===== src/rtl/reg_table_pkg.sv =====
// Shared definitions for the register-table engine.
//   state_t        : command FSM states
//   ADDR_NUM_IMG   : read-only address that fetches the image count
//   ADDR_IMG_SIZE  : read-only address that fetches one image size
//   ERR_WORD       : response for a read of an unmapped address
//   TIMEOUT_CYC    : WAIT budget in cycles (used only with REG_TABLE_TIMEOUT_EN)
package reg_table_pkg;

   typedef enum logic [1:0] {
      ST_IDLE = 2'd0,
      ST_REQ  = 2'd1,
      ST_WAIT = 2'd2,
      ST_SEND = 2'd3
   } state_t;

   localparam logic [7:0]  ADDR_NUM_IMG  = 8'hF0;
   localparam logic [7:0]  ADDR_IMG_SIZE = 8'hF1;
   localparam logic [31:0] ERR_WORD      = 32'hDEADBEEF;
   localparam logic [15:0] TIMEOUT_CYC   = 16'd1000;

   function automatic logic is_mem_addr(input logic [7:0] addr);
      return (addr == ADDR_NUM_IMG) || (addr == ADDR_IMG_SIZE);
   endfunction

endpackage


===== src/rtl/reg_table_rsp_byte_serializer.sv =====
// Response byte serializer: loads a RSP_BYTES-wide word and streams it out
// MSB byte first over a valid/ready handshake.
// Ports:
//   sysClk, rst           clock, synchronous active-high reset
//   load, word            capture a new response (only while idle)
//   byte_out_ready        downstream accepts the current byte
//   byte_out, byte_out_valid, byte_out_last   byte stream
//   done                  handshake on the final byte this cycle
module rsp_byte_serializer #(
   parameter int RSP_BYTES = 4
) (
   input  logic                   sysClk,
   input  logic                   rst,
   input  logic                   load,
   input  logic [RSP_BYTES*8-1:0] word,
   input  logic                   byte_out_ready,
   output logic [7:0]             byte_out,
   output logic                   byte_out_valid,
   output logic                   byte_out_last,
   output logic                   done
);

   localparam int RSP_W = RSP_BYTES * 8;
   localparam int CNT_W = $clog2(RSP_BYTES) + 1;
   localparam logic [CNT_W-1:0] CNT_FULL = CNT_W'(RSP_BYTES);
   localparam logic [CNT_W-1:0] CNT_ONE  = CNT_W'(1);

   logic [RSP_W-1:0] shreg;
   // bytes still to send; zero means nothing pending
   logic [CNT_W-1:0] cnt;
   logic             take;

   assign byte_out       = shreg[RSP_W-1 -: 8];
   assign byte_out_valid = (cnt != '0);
   assign byte_out_last  = (cnt == CNT_ONE);
   assign take           = byte_out_valid & byte_out_ready;
   assign done           = take & byte_out_last;

   always_ff @(posedge sysClk) begin
      if (rst) begin
         shreg <= '0;
         cnt   <= '0;
      end else if (load) begin
         shreg <= word;
         cnt   <= CNT_FULL;
      end else if (take) begin
         // decrement only while non-zero, so the counter never wraps
         shreg <= shreg << 8;
         cnt   <= cnt - CNT_ONE;
      end
   end

endmodule


===== src/rtl/reg_table_engine.sv =====
// Register-table command engine: local read/write registers plus two
// remote read-only addresses answered by a memory interface. Read responses
// are returned as a RSP_BYTES-long byte stream, MSB first.
// Optional feature macro: REG_TABLE_TIMEOUT_EN -- abort WAIT after
// TIMEOUT_CYC cycles, answer 0xFF bytes and pulse rsp_err.
// Ports:
//   sysClk, rst                      clock, synchronous active-high reset
//   reg_addr, reg_data, reg_input_valid, cmd_ready   command port
//   jpg_size(_valid), num_both_img(_valid)           memory replies
//   read_num_img, read_img_size, img_index           memory requests
//   byte_out, byte_out_valid, byte_out_ready, byte_out_last  response stream
//   rsp_err                          illegal address / timeout pulse
//
// state   | meaning
// --------+-----------------------------------------------------------
// IDLE    | ready for a command; local writes complete here
// REQ     | one-cycle request pulse to the memory interface
// WAIT    | waiting for the matching memory reply
// SEND    | serializer streaming the response bytes
module reg_table_engine
   import reg_table_pkg::*;
#(
   parameter int NUM_REGS  = 16,
   parameter int DATA_W    = 16,
   parameter int RSP_BYTES = 4
) (
   input  logic              sysClk,
   input  logic              rst,
   input  logic [7:0]        reg_addr,
   input  logic [DATA_W:0]   reg_data,
   input  logic              reg_input_valid,
   output logic              cmd_ready,
   input  logic [31:0]       jpg_size,
   input  logic              jpg_size_valid,
   input  logic [31:0]       num_both_img,
   input  logic              num_both_img_valid,
   output logic              read_num_img,
   output logic              read_img_size,
   output logic [15:0]       img_index,
   output logic [7:0]        byte_out,
   output logic              byte_out_valid,
   input  logic              byte_out_ready,
   output logic              byte_out_last,
   output logic              rsp_err
);

   localparam int RSP_W = RSP_BYTES * 8;
   localparam int IDX_W = (NUM_REGS > 1) ? $clog2(NUM_REGS) : 1;
   localparam logic [8:0] NUM_REGS_9 = 9'(NUM_REGS);

   state_t              state_q, state_d;
   logic [DATA_W-1:0]   regs [NUM_REGS];
   logic [DATA_W-1:0]   payload;
   logic                is_read;
   logic                accept;
   logic                addr_local;
   logic [IDX_W-1:0]    rd_idx;
   logic                req_size_q;
   logic                reply_valid;
   logic [31:0]         reply;
   logic                load;
   logic [RSP_W-1:0]    load_word;
   logic                err_d;
   logic                rsp_err_q;
   logic [15:0]         img_index_q;
   logic                done;
   logic                tmo_hit;

   assign payload     = reg_data[DATA_W-1:0];
   assign is_read     = reg_data[DATA_W];
   assign accept      = reg_input_valid & cmd_ready;
   assign addr_local  = ({1'b0, reg_addr} < NUM_REGS_9);
   assign rd_idx      = reg_addr[IDX_W-1:0];
   // only the reply matching the outstanding request counts
   assign reply_valid = req_size_q ? jpg_size_valid : num_both_img_valid;
   assign reply       = req_size_q ? jpg_size : num_both_img;
   assign rsp_err     = rsp_err_q;
   assign img_index   = img_index_q;

`ifdef REG_TABLE_TIMEOUT_EN
   logic [15:0] tmo_cnt;

   // loaded in REQ so WAIT lasts exactly TIMEOUT_CYC cycles before abort
   always_ff @(posedge sysClk) begin
      if (rst) begin
         tmo_cnt <= '0;
      end else if (state_q == ST_REQ) begin
         tmo_cnt <= TIMEOUT_CYC - 16'd1;
      end else if ((state_q == ST_WAIT) && (tmo_cnt != '0)) begin
         tmo_cnt <= tmo_cnt - 16'd1;
      end
   end

   assign tmo_hit = (state_q == ST_WAIT) && (tmo_cnt == '0);
`else
   assign tmo_hit = 1'b0;
`endif

   always_comb begin
      state_d       = state_q;
      cmd_ready     = 1'b0;
      read_num_img  = 1'b0;
      read_img_size = 1'b0;
      load          = 1'b0;
      load_word     = '0;
      err_d         = 1'b0;
      case (state_q)
         ST_IDLE: begin
            cmd_ready = 1'b1;
            if (reg_input_valid) begin
               if (!is_read) begin
                  err_d = !addr_local;
               end else if (addr_local) begin
                  load      = 1'b1;
                  load_word = RSP_W'(regs[rd_idx]);
                  state_d   = ST_SEND;
               end else if (is_mem_addr(reg_addr)) begin
                  state_d = ST_REQ;
               end else begin
                  load      = 1'b1;
                  load_word = RSP_W'(ERR_WORD);
                  err_d     = 1'b1;
                  state_d   = ST_SEND;
               end
            end
         end
         ST_REQ: begin
            read_img_size = req_size_q;
            read_num_img  = !req_size_q;
            if (reply_valid) begin
               load      = 1'b1;
               load_word = RSP_W'(reply);
               state_d   = ST_SEND;
            end else begin
               state_d = ST_WAIT;
            end
         end
         ST_WAIT: begin
            if (reply_valid) begin
               load      = 1'b1;
               load_word = RSP_W'(reply);
               state_d   = ST_SEND;
            end else if (tmo_hit) begin
               load      = 1'b1;
               load_word = '1;
               err_d     = 1'b1;
               state_d   = ST_SEND;
            end
         end
         ST_SEND: begin
            if (done) state_d = ST_IDLE;
         end
         default: state_d = ST_IDLE;
      endcase
   end

   always_ff @(posedge sysClk) begin
      if (rst) begin
         state_q     <= ST_IDLE;
         rsp_err_q   <= 1'b0;
         req_size_q  <= 1'b0;
         img_index_q <= '0;
         for (int i = 0; i < NUM_REGS; i++) regs[i] <= '0;
      end else begin
         state_q   <= state_d;
         rsp_err_q <= err_d;
         if (accept) begin
            req_size_q <= (reg_addr == ADDR_IMG_SIZE);
            if (!is_read && addr_local) regs[rd_idx] <= payload;
            if (is_read && (reg_addr == ADDR_IMG_SIZE)) img_index_q <= 16'(payload);
         end
      end
   end

   rsp_byte_serializer #(
      .RSP_BYTES (RSP_BYTES)
   ) u_ser (
      .sysClk         (sysClk),
      .rst            (rst),
      .load           (load),
      .word           (load_word),
      .byte_out_ready (byte_out_ready),
      .byte_out       (byte_out),
      .byte_out_valid (byte_out_valid),
      .byte_out_last  (byte_out_last),
      .done           (done)
   );

endmodule

===== config.mk =====
export PLATFORM = ihp-sg13g2
export DESIGN_NAME = reg_table_engine
export DESIGN_NICKNAME = d
export VERILOG_FILES = /design/src/rtl/reg_table_pkg.sv /design/src/rtl/reg_table_rsp_byte_serializer.sv /design/src/rtl/reg_table_engine.sv
export SDC_FILE = /design/constraint.sdc
export NUM_CORES = 1
export LEC_CHECK = 0
export ABC_AREA = 1
export BUFFER_PORTS_ARGS = -buffer_cell sg13g2_buf_2
export CORE_ASPECT_RATIO = 2
export CORE_UTILIZATION = 55
export CTS_CLUSTER_DIAMETER = 80
export DETAILED_ROUTE_END_ITERATION = 16
export GPL_ROUTABILITY_DRIVEN = 0
export PLACE_DENSITY = 0.74
export SLEW_MARGIN = 20
export SYNTH_ARGS = -nofsm -noshare
export SYNTH_HDL_FRONTEND = slang
export SYNTH_SLANG_ARGS = --single-unit

===== constraint.sdc =====
create_clock -name sysClk -period 1.4 [get_ports sysClk]
set_input_delay 0.21 -clock sysClk [delete_from_list [all_inputs] [get_ports sysClk]]
set_output_delay 0.21 -clock sysClk [all_outputs]
set_load 0.005 [all_outputs]

## Yosys cells after proc, flatten, opt, wreduce, memory -nomap -nowiden

Memory sizes are Yosys's and may differ from the RTL's.
Cells that the tools add are included.

- Add/subtract/negate cells: 1
- Order comparisons: 1
- Equal/unequal tests: 10
- Multiplexer cells: 40
- Bitwise gates (word level): 5
- Reduce and logical (&&, ||, !) cells: 15

Operators with widths:

| cell | number |
|---|---|
| $mux 32 | 8 |
| $pmux 32 s2 | 1 |
| $mux 1 | 19 |
| $eq 8x8->1 const B | 2 |
| $mux 16 | 1 |
| $reduce_or 16->1 | 1 |
| $mux 2 | 6 |
| $lt 8x5->1 const B | 1 |
| $ne 2x2->1 const B | 4 |
| $pmux 2 s4 | 1 |
| $mux 3 | 2 |
| $eq 2x2->1 const B | 2 |
| $mux 4 | 1 |
| $reduce_and 4->1 | 1 |
| $reduce_or 2->1 | 2 |
| $and 1x1->1 | 3 |
| $eq 3x1->1 const B | 1 |
| $logic_not 1->1 | 3 |
| $reduce_bool 3->1 | 1 |
| $reduce_or 3->1 | 1 |
| $sub 3x1->3 const B | 1 |
| $eq 2x1->1 const B | 1 |
| $logic_and 1x1->1 | 2 |
| $logic_not 2->1 | 1 |
| other kinds (5) | 6 |

- Register bits: 55
- RAM bits: 256
- Input port bits: 95
- Output and inout port bits: 30
- Word-level logic and storage cells: 80
- Memories kept: 1

Memory list:

| memory | words | width | read ports | clocked after Yosys merged registers in | wr ports | line | text |
|---|---|---|---|---|---|---|---|
| regs | 16 | 16 | 1 | 0 | 16 | reg_table_engine.sv:52 | `logic [DATA_W-1:0] regs [NUM_REGS];` |

## Logic depth before layout (Yosys ltp)

Gate-level depths: netlist of the first run.

- Depth after elaboration: 8
- Depth in mapped cells: 13
- Gate-level depth less buffers: 10

## By module

From an unflattened synthesis of the first run, not the netlist that was laid out.

- Cells, all modules: 2245
- Area total of the unflattened synthesis: 32182.0 um^2

Modules (own cells, without submodules):

| module | instances | cells an instance | area an instance (um^2) | sequential area each (um^2) |
|---|---|---|---|---|
| reg_table_engine | 1 | 2032 | 28850.8 | 13520.9 |
| rsp_byte_serializer | 1 | 213 | 3331.2 | 1714.6 |

## Worst setup path after synthesis of the first run

Ideal clock, no wire load.

- Path kind: flip-flop to flip-flop
- Start: reg state_q[1]
- End: mem regs[5][0]
- Library setup time: 126 ps
- Data arrival time: 1094 ps
- Required time: 1274 ps
- Slack: 180 ps
- Stages on the path, launching flop included: 10
- Path buffers: 1
- Clock period less this slack: 1220 ps
- Cell sequence: dfrbpq_1 -> nor2_2 -> nand3_1 -> nor3_2 -> nand2_2 -> nor2_2 -> nor2_2 -> buf_16 -> nand2_2 -> o21ai_1

RTL lines:

| item | line | text |
|---|---|---|
| start, declared | reg_table_engine.sv:51 | `state_t state_q, state_d;` |
| start signal, assigned | reg_table_engine.sv:165 | `state_q <= state_d;` |
| end, declared | reg_table_engine.sv:52 |  |

==> run_results.csv, run 1 <==
group,metric,value,unit
route,viasPerCell,5.85,
setup_path,worstSetupPathType,"reg -> reg",
grt,grtUsagemetal4,1.71,%
layout,drive_gt1_share,22.7,%
setup_path,slowest_delay,190,ps
route,drc,0,
grt,grtUsagemetal3,15.5,%
timing,period_needed,1420,ps
route,vias,15200,
setup_path,critPathSlowestCell,"nor3_2",
floorplan,core_area,0.0535,mm^2
grt,overflow,0,
floorplan,die-area,0.0730,mm^2
layout,final_nets,2698,
synth,synth_top_area_share,50.9,%
layout,insertedDiodeCount,0,
timing,worst_pin_slew,309,ps
setup_path,r2r_setup_slack,-20,ps
grt,gr-max-usage-layer,"Metal2",
worst_hold_path,min_path_type,"in -> reg",
clock_tree,cts_hold_buf,0,
floorplan,die_w,200,um
setup_path,path_buf_inv,3,
grt,antenna_found_initial,0,
grt,grt_use_metal2,35.0,%
synth,yosysWarnings,1,
timing,setup_tns,-195,ps
grt,grt_max_degree,9,
status,status,"complete, but fails checks",
clock_tree,insertion_delay,270,ps
setup_path,reg2reg_depth,9,
timing,setup_viol,21,
status,violations,"negative setup slack",
setup_path,worstSetupEndpointType,"flop",
flow_run,maxCapViolations,0,
synth,netlist_instances,1934,
layout,postLayoutCoreUtil,70.1,%
synth,yosysTopAreaCell,"dfrbpq_1",
setup_path,crit_cells,9,
floorplan,die_y,365,um
floorplan,taps,0,
route,wirelength,70400,um
floorplan,rows,86,
setup_path,arrival,1550,ps
timing,rsz0062_at_grt,"true",
timing,fmax,704,MHz
setup_path,path_delay_family,"simple AND/OR/NAND/NOR gates",
setup_path,critical_path.startpoint,"state_q[0]",
clock_tree,clk_pin_slew_worst_paths,20,ps
timing,fanout_violations,0,
setup_path,crit_required,1530,ps
setup_path,endpoint,"regs[4][8]",
setup_path,cpMostUsedCell,"buf_8",
synth,avgSynthCellArea,15.5,um^2
grt,grt_pass1_vias,14500,
clock_tree,cts-root-buf,"buf_16",
synth,synthDistinctLibCells,29,
route,first_pass_iters,5,
synth,synth_area_leaders,"dfrbpq_1 51%, o21ai_1 13%, nand2_1 7.6%, nand2_2 6.6%, nor2_1 4.7%",
clock_tree,clock_path_buffers,3,
setup_path,cp_max_fo,8,
power,leakage,1250,nW
power,finalPower,21.8,mW
clock_tree,ctsHtreeMaxLevel,3,
placed_design,portBuffers,124,
route,avgRoutedWirePerCell,27.1,um
setup_path,r2r_end,"regs[4][8]",
grt,grt_use_total,12.5,%
timing,slew_viol_final,0,
synth,synth_area,0.0299,mm^2
power,powerDensity,581,mW/mm^2
synth,synth_ff_type,"dfrbpq_1",
setup_path,critPathLaunchType,"flop",
power,peakVddDrop,41.8,mV
synth,ys_ff_latch,311,
clock_tree,clock_sinks,311,
clock_tree,cts_tree,"built",
floorplan,ioPinCount,125,
synth,synth_seq_area_share,50.9,%
layout,layout_commonest_cell,"o21ai_1",
timing,fin_crit_sh,101,%
placed_design,dpl.hpwl,56000,um
floorplan,initial_core_util,56.0,%
setup_path,crit_path_cell_trace,"nor2_2 > nand3_1 > buf_4 > nor3_2 > and2_1 > buf_8 > nand2_2 > buf_8 > o21ai_1",
grt,grt_pass1_wl,104000,um
timing,fin_skew,7.51,ps
layout,area_growth,25.3,%
setup_path,rr_startpoint,"state_q[0]",
layout,final_cell_mix,"436 x o21ai_1, 311 x tiehi, 310 x dfrbpq_1, 306 x nand2_1, 195 x nor2_1",
timing,relSlewSlack,87.7,%
timing,holdWs,150,ps
clock_tree,cts_buffers,48,
timing,setup_ws,-20.1,ps
timing,finalHoldViolCount,0,
route,drt_iter0_drc,1055,
route,route.antenna.remaining_nets,0,
flip-flops by register name (all words and copies together), names as in the netlist:
name         count
req_size_q       1
u_ser.shreg     32
img_index       16
state_q          2
u_ser.cnt        3
regs           256
rsp_err          1
routing by layer:
layer	up-vias	routed length, um	share of wire [%]
Metal5	-	14	0.020
Metal2	7072	38600	55
Metal4	6	6820	9.7
Metal1	7464	-	-
Metal3	687	25000	35
area by class of cell:
class                   count  area (um^2)
clock inverters             1         5.44
repair buffers            438         5190
clock buffers              49         2220
tie cells                 311         2260
inverters                 178         1020
fillers                  2511        16000
multi-input cells        1315        11600
flip-flops and latches    311        15200
cells by family (layout without fill, tap and decap cells):
| logic type | Yosys count | count (layout) | share of synthesized area, % |
|---|---|---|---|
| multiplexers | 10 | 10 | 0.606 |
| XOR/XNOR | 1 | 1 | 0.0485 |
| AO/OA/AOI/OAI | 504 | 504 | 15.4 |
| buffers and inverters | 307 | 666 | 10.6 |
| AND/OR/NAND/NOR | 800 | 800 | 22.5 |
| other | 1 | 311 | 0.0242 |
| flip-flops | 311 | 311 | 50.9 |
Yosys cell counts, types with 2 or more instances:
library cell,n
a21o_1,2
a21oi_1,57
a22oi_1,8
and2_1,6
buf_1,53
buf_16,17
buf_2,12
buf_4,19
buf_8,23
dfrbpq_1,311
dlygate4sd2_1,5
inv_1,159
inv_2,16
inv_4,3
mux2_1,10
nand2_1,313
nand2_2,181
nand2b_1,22
nand3_1,13
nor2_1,196
nor2_2,34
nor2b_1,16
nor3_1,16
nor3_2,2
o21ai_1,436
stage by stage:
| stage | setup WS [ps] | instance area (um^2) | cells |
|---|---|---|---|
| 2_1_floorplan | 180 | 32200 | 2244 |
| 3_3_place_gp | -86.4 | 34800 | 2533 |
| 3_5_place_dp | -148 | 34800 | 2533 |
| 4_1_cts | 8.08 | 37000 | 2584 |
| 5_1_grt | -74.9 | 37500 | 2603 |
| 6_report | -20.1 | 37500 | 2603 |
report_power, final:
group | internal [mW] | switching (mW)
clock network | 5.09 | 2.66
logic | 0.619 | 1.00
registers | 12.3 | 0.0721
total | 18.0 | 3.74
how the worst min path moves through the flow:
stage	depth (start not counted)	end	startpoint	slack, ps
floorplan	2	regs[15][0]	regs[15][0]	270
global placement	2	regs[5][14]	regs[5][14]	280
detailed placement	2	img_index[1]	img_index[1]	280
CTS	3	img_index[4]	reg_data[4]	100
global route	3	img_index[1]	reg_data[1]	100
finish	2	rsp_err	reg_data[16]	150
what timing repair did:
item | in CTS | in global routing
pin swaps | 2 | 10
setup endpoints to repair | 87 | 235
setup buffers | 1 | 20
gates resized for setup | 1 | 56
No activity file was read; power rests on OpenSTA's default activity.
==> run 2, diff against run 1 <==
Settings changed: CORE_UTILIZATION 55 to 54, PLACE_DENSITY 0.74 to 0.76.
Clock period 1.4 ns to 1.3 ns, I/O delays scaled along.
==> run 2 against run 1 <==
Compared with the run above: the flow still finishes with violations (negative setup slack); register-to-register slack lost 40 ps; fmax grew 4.4%; hold slack improved by 1.1 ps; setup slack lost 40 ps; sequential power grew 8%; final cell count up 1.2%; first-iteration DRC count rose by 17%; non-clock buffer count rose by 32; clock-buffer cell count unchanged; clock skew grew 3.6 ps; clock power up 7.5%; largest cell class unchanged; highest routed layer unchanged.
==> run_results.csv, run 2 (synthesis gave the netlist of run 1 again) <==
group,metric,value,unit
placed_design,dpl.hpwl,56600,um
layout,final_cell_mix,"436 x o21ai_1, 311 x tiehi, 306 x dfrbpq_1, 278 x nand2_1, 216 x nand2_2",
route,drt_iter0_drc,1237,
floorplan,die-area,0.0742,mm^2
timing,period_needed,1360,ps
setup_path,crit_required,1440,ps
layout,insertedDiodeCount,0,
grt,grt_pass1_vias,14700,
grt,grt_max_degree,9,
clock_tree,cts_buffers,48,
layout,largest-register,"regs",
worst_hold_path,whs_path_depth,2,
timing,finalHoldViolCount,0,
power,finalPower,24.0,mW
timing,fin_skew,11.2,ps
timing,slew_viol_final,0,
layout,area_growth,28.6,%
setup_path,reg2reg_depth,10,
setup_path,cpMostUsedCell,"buf_4",
placed_design,portBuffers,124,
clock_tree,cts_hold_buf,0,
layout,layout_commonest_cell,"o21ai_1",
floorplan,taps,0,
setup_path,slowest_delay,180,ps
route,avgRoutedWirePerCell,27.8,um
clock_tree,clock_path_buffers,3,
setup_path,critPathSlowestCell,"dfrbpq_2",
route,drc,0,
setup_path,critPathLaunchType,"flop",
clock_tree,insertion_delay,270,ps
timing,rsz0062_at_grt,"true",
setup_path,crit_cells,10,
timing,fin_crit_sh,105,%
worst_hold_path,min_path_type,"in -> reg",
grt,grt_use_total,12.6,%
layout,n_fill_cell,2513,
grt,grt_pass1_wl,106000,um
route,first_pass_iters,5,
grt,antenna_found_initial,0,
setup_path,path_buf_inv,4,
grt,overflow,0,
floorplan,initial_core_util,54.8,%
setup_path,worstSetupPathType,"reg -> reg",
setup_path,crit_path_cell_trace,"nor2_2 > nand3_1 > buf_4 > nor3_2 > buf_8 > and2_2 > nand2_2 > buf_1 > buf_4 > o21ai_1",
layout,largest_register_ffs,256,
setup_path,worstSetupEndpointType,"flop",
layout,drive_gt1_share,25.8,%
timing,holdWs,151,ps
route,route.antenna.remaining_nets,0,
floorplan,rows,87,
power,peakVddDrop,11.5,mV
status,violations,"negative setup slack",
route,wirelength,73300,um
power,powerDensity,623,mW/mm^2
clock_tree,cts-root-buf,"buf_16",
clock_tree,cts_tree,"built",
route,vias,15700,
timing,setup_ws,-59.9,ps
timing,fmax,735,MHz
clock_tree,clk_pin_slew_worst_paths,30,ps
setup_path,arrival,1500,ps
layout,final_nets,2730,
clock_tree,clock_sinks,311,
floorplan,die_w,202,um
setup_path,path_delay_family,"simple AND/OR/NAND/NOR gates",
flow_run,maxCapViolations,0,
clock_tree,ctsHtreeMaxLevel,3,
power,leakage,1290,nW
timing,fanout_violations,0,
route,viasPerCell,5.97,
timing,worst_pin_slew,315,ps
layout,postLayoutCoreUtil,70.5,%
floorplan,core_area,0.0546,mm^2
status,status,"complete, but fails checks",
floorplan,die_y,368,um
timing,relSlewSlack,87.4,%
setup_path,cp_max_fo,4,
floorplan,ioPinCount,125,
timing,setup_viol,55,
run 2: changes by cell type in the layout (fill, tap and decap cells not counted), sizes merged:
cell and change:
buf +32
run 2: timing repair:
item | in CTS | in global routing
pin swaps | 15 | 45
setup buffers | 33 | 30
setup endpoints to repair | 277 | 305
resized for setup | 62 | 124
run 2: worst paths after layout:
path | from | to | slack [ps]
max | state_q[0] | regs[13][0] | -60
min | reg_data[16] | rsp_err | 150
max reg2reg | state_q[0] | regs[13][0] | -60
min reg2reg | img_index[6] | img_index[6] | 280
run 2: cell type report:
class | instances | area (um^2) | share of cell area, %
clock buffers | 49 | 2220 | 5.77
clock inverters | 1 | 5.44 | 0.0141
inverters | 178 | 1040 | 2.70
multi-input cells | 1315 | 11800 | 30.7
flip-flops and latches | 311 | 15200 | 39.6
tie cells | 311 | 2260 | 5.86
repair buffers | 470 | 5910 | 15.3
run 2: per-layer routing:
metal,up-vias,global-route usage [%],wire length (um)
Metal2,7330,35.1,38900
Metal5,-,0,24
Metal4,4,2.18,9020
Metal3,873,14.9,25300
Metal1,7532,-,-
run 2: through the flow:
stage	setup slack, ps	std cells	cell area (um^2)	setup TNS (ps)
2_1_floorplan	79.7	2244	32200	0
3_3_place_gp	-224	2533	34700	-21650
3_5_place_dp	-306	2534	34700	-36770
4_1_cts	-52.1	2614	37500	-2160
5_1_grt	-147	2635	38500	-21360
6_report	-59.9	2635	38500	-1180
run 2: where the power goes:
group          total, mW  switching [mW]  internal (mW)
clock network       8.34            2.86           5.49
logic               2.29            1.27           1.02
registers           13.4          0.0959           13.3
total               24.0            4.22           19.8
